File: src/rtl/melody_pkg.sv
// Shared definitions for the melody player: tone codes, ROM entry layout and FSM states.
package melody_pkg;

  localparam logic [3:0] TONE_NONE = 4'd0;
  localparam logic [3:0] TONE_C3   = 4'd1;
  localparam logic [3:0] TONE_D3   = 4'd2;
  localparam logic [3:0] TONE_E3   = 4'd3;
  localparam logic [3:0] TONE_F3   = 4'd4;
  localparam logic [3:0] TONE_G3   = 4'd5;
  localparam logic [3:0] TONE_A3   = 4'd6;
  localparam logic [3:0] TONE_B3   = 4'd7;
  localparam logic [3:0] TONE_C4   = 4'd8;
  localparam logic [3:0] TONE_D4   = 4'd9;
  localparam logic [3:0] TONE_E4   = 4'd10;
  localparam logic [3:0] TONE_F4   = 4'd11;
  localparam logic [3:0] TONE_G4   = 4'd12;
  localparam logic [3:0] TONE_A4   = 4'd13;
  localparam logic [3:0] TONE_B4   = 4'd14;
  localparam logic [3:0] TONE_C5   = 4'd15;

  localparam int ENTRY_W   = 8;
  localparam int TONE_MSB  = 7;
  localparam int TONE_LSB  = 4;
  localparam int BEATS_MSB = 3;
  localparam int BEATS_LSB = 0;

  typedef enum logic [2:0] {
    IDLE,
    FETCH,
    DECODE,
    PLAY,
    GAP
  } state_t;

  function automatic logic [ENTRY_W-1:0] mk_entry(input logic [3:0] t, input logic [3:0] b);
    return {t, b};
  endfunction

endpackage

File: src/rtl/melody_rom.sv
// Song table ROM: 4 songs x 16 entries, address {song, idx}, one-cycle read latency.
module melody_rom
  import melody_pkg::*;
(
  input  logic       clk,
  input  logic [5:0] addr,
  output logic [7:0] data
);

  logic [7:0] data_d;
  logic [7:0] data_q;

  always_comb begin
    data_d = '0;
    case (addr)
      // Song 0: start jingle
      6'h00: data_d = mk_entry(TONE_C4, 4'd1);
      6'h01: data_d = mk_entry(TONE_E4, 4'd1);
      6'h02: data_d = mk_entry(TONE_G4, 4'd1);
      6'h03: data_d = mk_entry(TONE_C5, 4'd2);
      // Song 1: player-1 fanfare
      6'h10: data_d = mk_entry(TONE_G4, 4'd1);
      6'h11: data_d = mk_entry(TONE_C5, 4'd1);
      6'h12: data_d = mk_entry(TONE_G4, 4'd1);
      6'h13: data_d = mk_entry(TONE_C5, 4'd3);
      // Song 2: player-2 fanfare, all 16 slots used (no end marker)
      6'h20: data_d = mk_entry(TONE_G3, 4'd1);
      6'h21: data_d = mk_entry(TONE_B3, 4'd1);
      6'h22: data_d = mk_entry(TONE_D4, 4'd1);
      6'h23: data_d = mk_entry(TONE_E4, 4'd1);
      6'h24: data_d = mk_entry(TONE_G3, 4'd1);
      6'h25: data_d = mk_entry(TONE_B3, 4'd1);
      6'h26: data_d = mk_entry(TONE_D4, 4'd1);
      6'h27: data_d = mk_entry(TONE_NONE, 4'd1);
      6'h28: data_d = mk_entry(TONE_G4, 4'd1);
      6'h29: data_d = mk_entry(TONE_E4, 4'd1);
      6'h2A: data_d = mk_entry(TONE_D4, 4'd1);
      6'h2B: data_d = mk_entry(TONE_B3, 4'd1);
      6'h2C: data_d = mk_entry(TONE_G3, 4'd1);
      6'h2D: data_d = mk_entry(TONE_E3, 4'd1);
      6'h2E: data_d = mk_entry(TONE_C3, 4'd1);
      6'h2F: data_d = mk_entry(TONE_B4, 4'd1);
      default: data_d = '0;
    endcase
  end

  always_ff @(posedge clk) begin
    data_q <= data_d;
  end

  assign data = data_q;

endmodule

File: src/rtl/melody_sequencer.sv
// Steps through the song ROM, presenting each note's tone code for its beats, then a silent gap.
module melody_sequencer
  import melody_pkg::*;
#(
  parameter int BEAT_CYCLES = 12500000,
  parameter int GAP_CYCLES  = 1250000
) (
  input  logic       clk,
  input  logic       rst,
  input  logic       start,
  input  logic [1:0] song,
  input  logic       stop,
  output logic [3:0] tone,
  output logic       busy,
  output logic       done
);

  localparam int CYC_MAX = (BEAT_CYCLES > GAP_CYCLES) ? BEAT_CYCLES : GAP_CYCLES;
  localparam int CYC_W   = (CYC_MAX > 1) ? $clog2(CYC_MAX) : 1;
  localparam logic [CYC_W-1:0] BEAT_LAST = CYC_W'(BEAT_CYCLES - 1);
  localparam logic [CYC_W-1:0] GAP_LAST  = CYC_W'(GAP_CYCLES - 1);

  state_t           state_q, state_d;
  logic [1:0]       song_q, song_d;
  logic [3:0]       idx_q, idx_d;
  logic [CYC_W-1:0] cyc_q, cyc_d;
  logic [3:0]       beat_left_q, beat_left_d;
  logic [3:0]       tone_q, tone_d;
  logic             busy_q, busy_d;
  logic             done_q, done_d;

  logic [7:0] rom_data;
  logic [3:0] rom_tone;
  logic [3:0] rom_beats;

  melody_rom u_rom (
    .clk  (clk),
    .addr ({song_q, idx_q}),
    .data (rom_data)
  );

  assign rom_tone  = rom_data[TONE_MSB:TONE_LSB];
  assign rom_beats = rom_data[BEATS_MSB:BEATS_LSB];

  always_comb begin
    state_d     = state_q;
    song_d      = song_q;
    idx_d       = idx_q;
    cyc_d       = cyc_q;
    beat_left_d = beat_left_q;
    tone_d      = tone_q;
    busy_d      = busy_q;
    done_d      = 1'b0;

    if (stop && state_q != IDLE) begin
      state_d = IDLE;
      tone_d  = TONE_NONE;
      busy_d  = 1'b0;
      cyc_d   = '0;
    end else begin
      case (state_q)
        IDLE: begin
          tone_d = TONE_NONE;
          busy_d = 1'b0;
          if (start && !stop) begin
            song_d  = song;
            idx_d   = '0;
            busy_d  = 1'b1;
            state_d = FETCH;
          end
        end
        FETCH: state_d = DECODE;
        DECODE: begin
          if (rom_beats == 4'd0) begin
            done_d  = 1'b1;
            busy_d  = 1'b0;
            tone_d  = TONE_NONE;
            state_d = IDLE;
          end else begin
            tone_d      = rom_tone;
            beat_left_d = rom_beats;
            cyc_d       = '0;
            state_d     = PLAY;
          end
        end
        PLAY: begin
          if (cyc_q == BEAT_LAST) begin
            cyc_d       = '0;
            beat_left_d = beat_left_q - 4'd1;
            if (beat_left_q == 4'd1) begin
              tone_d  = TONE_NONE;
              state_d = GAP;
            end
          end else begin
            cyc_d = cyc_q + 1'b1;
          end
        end
        GAP: begin
          if (cyc_q == GAP_LAST) begin
            cyc_d = '0;
            if (idx_q == 4'd15) begin
              done_d  = 1'b1;
              busy_d  = 1'b0;
              state_d = IDLE;
            end else begin
              idx_d   = idx_q + 4'd1;
              state_d = FETCH;
            end
          end else begin
            cyc_d = cyc_q + 1'b1;
          end
        end
        default: begin
          state_d = IDLE;
          tone_d  = TONE_NONE;
          busy_d  = 1'b0;
        end
      endcase
    end
  end

  always_ff @(posedge clk) begin
    if (!rst) begin
      state_q     <= IDLE;
      song_q      <= '0;
      idx_q       <= '0;
      cyc_q       <= '0;
      beat_left_q <= '0;
      tone_q      <= '0;
      busy_q      <= 1'b0;
      done_q      <= 1'b0;
    end else begin
      state_q     <= state_d;
      song_q      <= song_d;
      idx_q       <= idx_d;
      cyc_q       <= cyc_d;
      beat_left_q <= beat_left_d;
      tone_q      <= tone_d;
      busy_q      <= busy_d;
      done_q      <= done_d;
    end
  end

  assign tone = tone_q;
  assign busy = busy_q;
  assign done = done_q;

endmodule

File: config.mk
export PLATFORM = ihp-sg13g2
export DESIGN_NAME = melody_sequencer
export DESIGN_NICKNAME = d
export VERILOG_FILES = /design/src/rtl/melody_pkg.sv /design/src/rtl/melody_rom.sv /design/src/rtl/melody_sequencer.sv
export SDC_FILE = /design/constraint.sdc
export NUM_CORES = 1
export LEC_CHECK = 0
export ABC_AREA = 1
export BUFFER_PORTS_ARGS = -buffer_cell sg13g2_buf_2
export CORE_MARGIN = 22
export CORE_UTILIZATION = 51
export DETAILED_ROUTE_END_ITERATION = 10
export HOLD_SLACK_MARGIN = 0.12
export PLACE_DENSITY = 0.81
export SYNTH_ARGS = -nofsm -noshare
export SYNTH_HDL_FRONTEND = slang
export SYNTH_SLANG_ARGS = --single-unit
File: constraint.sdc
create_clock -name clk -period 3.05 [get_ports clk]
set_clock_uncertainty 0.15 [all_clocks]
set_input_delay 0.7625 -clock clk [delete_from_list [all_inputs] [get_ports clk]]
set_output_delay 0.7625 -clock clk [all_outputs]
set_load 0.05 [all_outputs]
==> impl_metrics.xml <==
<?xml version="1.0" encoding="UTF-8"?>
<metrics>
  <group name="run_status">
    <metric name="outcome" unit="">complete, no violations</metric>
  </group>
  <group name="timing">
    <metric name="pins_over_their_fanout_limit" unit="">0</metric>
    <metric name="postLayoutSetupSlackWorst" unit="ns">1.201</metric>
    <metric name="fmax" unit="MHz">540.7</metric>
    <metric name="tightestPinTransition" unit="ns">0.4140</metric>
    <metric name="finalWorstPathRequiredPeriod" unit="ns">1.849</metric>
    <metric name="worst_slew_margin_rel" unit="%">83.49</metric>
    <metric name="grt_setup_unrepaired" unit="">no</metric>
    <metric name="setup_tns" unit="ns">0</metric>
    <metric name="timing.final.crit_share" unit="%">60.63</metric>
    <metric name="setup_viol" unit="">0</metric>
    <metric name="fin_worst_hold_slack" unit="ns">0.1583</metric>
    <metric name="hold_violations" unit="">0</metric>
    <metric name="finalMaxSlewViolations" unit="">0</metric>
  </group>
  <group name="cts">
    <metric name="post_cts.resized_instances" unit="">0</metric>
    <metric name="clock-root-buffer" unit="">sg13g2_buf_4</metric>
    <metric name="cts_tree" unit="">built</metric>
    <metric name="clk-insertion-delay-late" unit="ns">0.23</metric>
    <metric name="number_of_buffers_inserted_for_hold_repair_after_clock_tree_synthesis" unit="">0</metric>
    <metric name="ctsLongestPathBuffers" unit="">2</metric>
    <metric name="worst_setup_hold_path_clk_slew" unit="ns">0.05</metric>
    <metric name="cts_setup_buffers" unit="">0</metric>
    <metric name="cts-buffers-inserted" unit="">9</metric>
    <metric name="clkSinkCount" unit="">49</metric>
    <metric name="cts_htree_levels" unit="">3</metric>
  </group>
  <group name="setup_path">
    <metric name="worst_path_largest_cell_delay" unit="ns">0.23</metric>
    <metric name="crit_type" unit="">input pin to register</metric>
    <metric name="regToRegSetupSlack" unit="ns">1.21</metric>
    <metric name="crit_fanout" unit="">6</metric>
    <metric name="path_common_cell" unit="">sg13g2_inv_1</metric>
    <metric name="critical_path.startpoint_type" unit="">input pin</metric>
    <metric name="crit_path_cell_trace" unit="">buf_2 &gt; inv_1 &gt; nand3_1 &gt; inv_1 &gt; a21oi_1 &gt; nor2_1 &gt; nand2_1 &gt; inv_1 &gt; a21oi_1 &gt; nor3_1</metric>
    <metric name="arrival" unit="ns">1.79</metric>
    <metric name="worst_path_max_delay_cell" unit="">sg13g2_nand3_1</metric>
    <metric name="worst_path_dominant_cell_family" unit="">simple AND/OR/NAND/NOR gates</metric>
    <metric name="worstPathBufferInverterCount" unit="">4</metric>
    <metric name="worst_ep_required_time" unit="ns">2.99</metric>
    <metric name="worstSetupEndpointType" unit="">register</metric>
  </group>
  <group name="logic_synthesis">
    <metric name="synth-seq-cells" unit="">49</metric>
    <metric name="syn_area" unit="µm²">4750</metric>
    <metric name="synth.lib_cells_used.distinct" unit="">26</metric>
    <metric name="synth.yosys.seq_area_share" unit="%">50.54</metric>
    <metric name="postSynthAreaPerCell" unit="µm²">14.26</metric>
    <metric name="synth.yosys.warnings" unit="">3</metric>
    <metric name="synth_instances" unit="">333</metric>
  </group>
  <group name="final_layout">
    <metric name="final_layout_size_suffix_gt1_share" unit="%">8.293</metric>
    <metric name="area_growth" unit="%">13.25</metric>
    <metric name="mostFrequentLayoutCell" unit="">sg13g2_nor2_1</metric>
    <metric name="seqCellArea" unit="µm²">2400</metric>
    <metric name="final_cell_mix" unit="">56 x sg13g2_nor2_1, 49 x sg13g2_dfrbpq_1, 49 x sg13g2_tiehi, 48 x sg13g2_inv_1, 47 x sg13g2_nand2_1</metric>
    <metric name="multiInputGateArea" unit="µm²">2081</metric>
    <metric name="diodes" unit="">0</metric>
    <metric name="nets" unit="">411</metric>
    <metric name="final.fill_count" unit="">509</metric>
  </group>
  <group name="global_routing">
    <metric name="grt_start_max_net_pins" unit="">9</metric>
    <metric name="groute.usage.overall" unit="%">5.746</metric>
    <metric name="initial_antenna_violation_count" unit="">0</metric>
    <metric name="global_route.overflow_total" unit="">0</metric>
    <metric name="grt_pass1_wl" unit="µm">12970</metric>
    <metric name="grt_pass1_vias" unit="">2243</metric>
  </group>
  <group name="route">
    <metric name="overall_via_count_from_detail_route" unit="">2291</metric>
    <metric name="antenna_left" unit="">0</metric>
    <metric name="metal4_length" unit="µm">380</metric>
    <metric name="metal3_wirelength_from_detailed_routing" unit="µm">3089</metric>
    <metric name="post-route-drc-count" unit="">0</metric>
    <metric name="highest_layer" unit="">Metal5</metric>
    <metric name="detail_route.first_pass.iterations" unit="">4</metric>
    <metric name="detailedRoute.firstIterationViolations" unit="">191</metric>
    <metric name="post_drt_via_cell_ratio" unit="">5.588</metric>
    <metric name="wl_metal2" unit="µm">4298</metric>
    <metric name="routed_wire_length_per_instance" unit="µm">19.00</metric>
    <metric name="drt-total-wl" unit="µm">7790</metric>
  </group>
  <group name="placed_design">
    <metric name="routabilityCongestion" unit="">0.4868</metric>
    <metric name="port_buffers" unit="">11</metric>
    <metric name="preCtsSetupSlack" unit="ns">0.9974</metric>
    <metric name="dp_hpwl" unit="µm">6254</metric>
  </group>
  <group name="die">
    <metric name="die_w" unit="µm">140.5</metric>
    <metric name="tap_cells" unit="">0</metric>
    <metric name="num_rows" unit="">25</metric>
    <metric name="fp.dieH" unit="µm">140.5</metric>
    <metric name="ioPinCount" unit="">12</metric>
    <metric name="initial_core_util" unit="%">52.36</metric>
    <metric name="fp.coreArea" unit="µm²">9072</metric>
    <metric name="die_area" unit="µm²">19740</metric>
  </group>
  <group name="power_and_ir_drop">
    <metric name="power.density_cell_area" unit="nW/µm²">290.4</metric>
    <metric name="max-vdd-ir-drop" unit="V">0.008660</metric>
    <metric name="leakage" unit="nW">245.0</metric>
    <metric name="post_layout_power" unit="W">0.001562</metric>
  </group>
  <group name="hold_path">
    <metric name="min-delay-path-class" unit="">register to register</metric>
  </group>
  <group name="job">
    <metric name="maxCapViolCount" unit="">0</metric>
  </group>
</metrics>
==> worst paths after layout <==
check | from | endpoint | cells after the start
worst max register to register | state_q[2] | cyc_q[19] | 9
worst min register to register | tone[0] | tone[0] | 2
worst max-delay path | stop | idx_q[3] | 10
worst min-delay path | tone[0] | tone[0] | 2
==> metal layers <==
metal	vias to the layer above	global-route usage (%)
Metal5	-	0
Metal2	977	15.69
Metal3	69	8.109
Metal4	3	0.1907
Metal1	1242	-
==> kinds of logic after synthesis <==
| group | Yosys count | synth area share (%) |
|---|---|---|
| AO/OA/AOI/OAI | 50 | 9.853 |
| buffers and inverters | 46 | 5.500 |
| AND/OR/NAND/NOR | 183 | 32.74 |
| XOR/XNOR | 4 | 1.222 |
| flip-flops | 49 | 50.54 |
| other | 1 | 0.1528 |
==> final cells by class <==
class                           instances  area share, %
Tie cell                               49          6.610
Multi-Input combinational cell        237          38.68
Clock buffer                            9          2.428
Inverter                               45          4.688
Clock inverter                          7         0.7083
Timing Repair Buffer                   14          2.260
Sequential cell                        49          44.62
==> through the flow <==
step | cells | utilization [%] | area, µm²
2_1_floorplan | 381 | - | 5098
3_3_place_gp | 394 | 57.44 | 5211
3_5_place_dp | 394 | 57.44 | 5211
4_1_cts | 410 | 59.30 | 5380
5_1_grt | 410 | 59.30 | 5380
6_report | 410 | 59.30 | 5380
==> worst register-to-register path, stage delays in order (launching register included) <==
cell and delay, ns:
sg13g2_dfrbpq_1 0.20, sg13g2_inv_1 0.08, sg13g2_nor3_2 0.20, sg13g2_nor2_1 0.18, sg13g2_buf_1 0.18, sg13g2_nor3_2 0.15, sg13g2_nand3_1 0.18, sg13g2_nor2_1 0.17
sg13g2_a21oi_1 0.10, sg13g2_nor3_1 0.11
==> flip-flops by register name, summed over array words and instances (netlist names) <==
| name | count |
|---|---|
| song_q | 2 |
| busy | 1 |
| u_rom.data | 6 |
| state_q | 3 |
| cyc_q | 24 |
| done | 1 |
| beat_left_q | 4 |
| tone | 4 |
| idx_q | 4 |
==> where the power goes <==
part | internal, W | switching, W
logic | 0.0000964 | 0.000228
registers | 0.000950 | 0.0000300
clock network | 0.000116 | 0.000142
total | 0.00116 | 0.000400
==> synth_stat cells (all sizes together) <==
library cell	number	area share, %
nor2	56	8.6
nand2	50	7.9
dfrbpq	49	51
inv	45	5.3
nor3	35	7.4
a21oi	27	5.2
o21ai	19	3.6
nand3	16	3.1
nor2b	7	1.5
nand4	4	0.92
nor4	4	0.92
and2	3	0.57
nand2b	3	0.57
nand3b	3	0.80
xnor2	3	0.92
a221oi	2	0.61
a22oi	2	0.46
and3	1	0.27
buf	1	0.19
or3	1	0.27
tiehi	1	0.15
xor2	1	0.31
(Power assumes the default switching activity.)
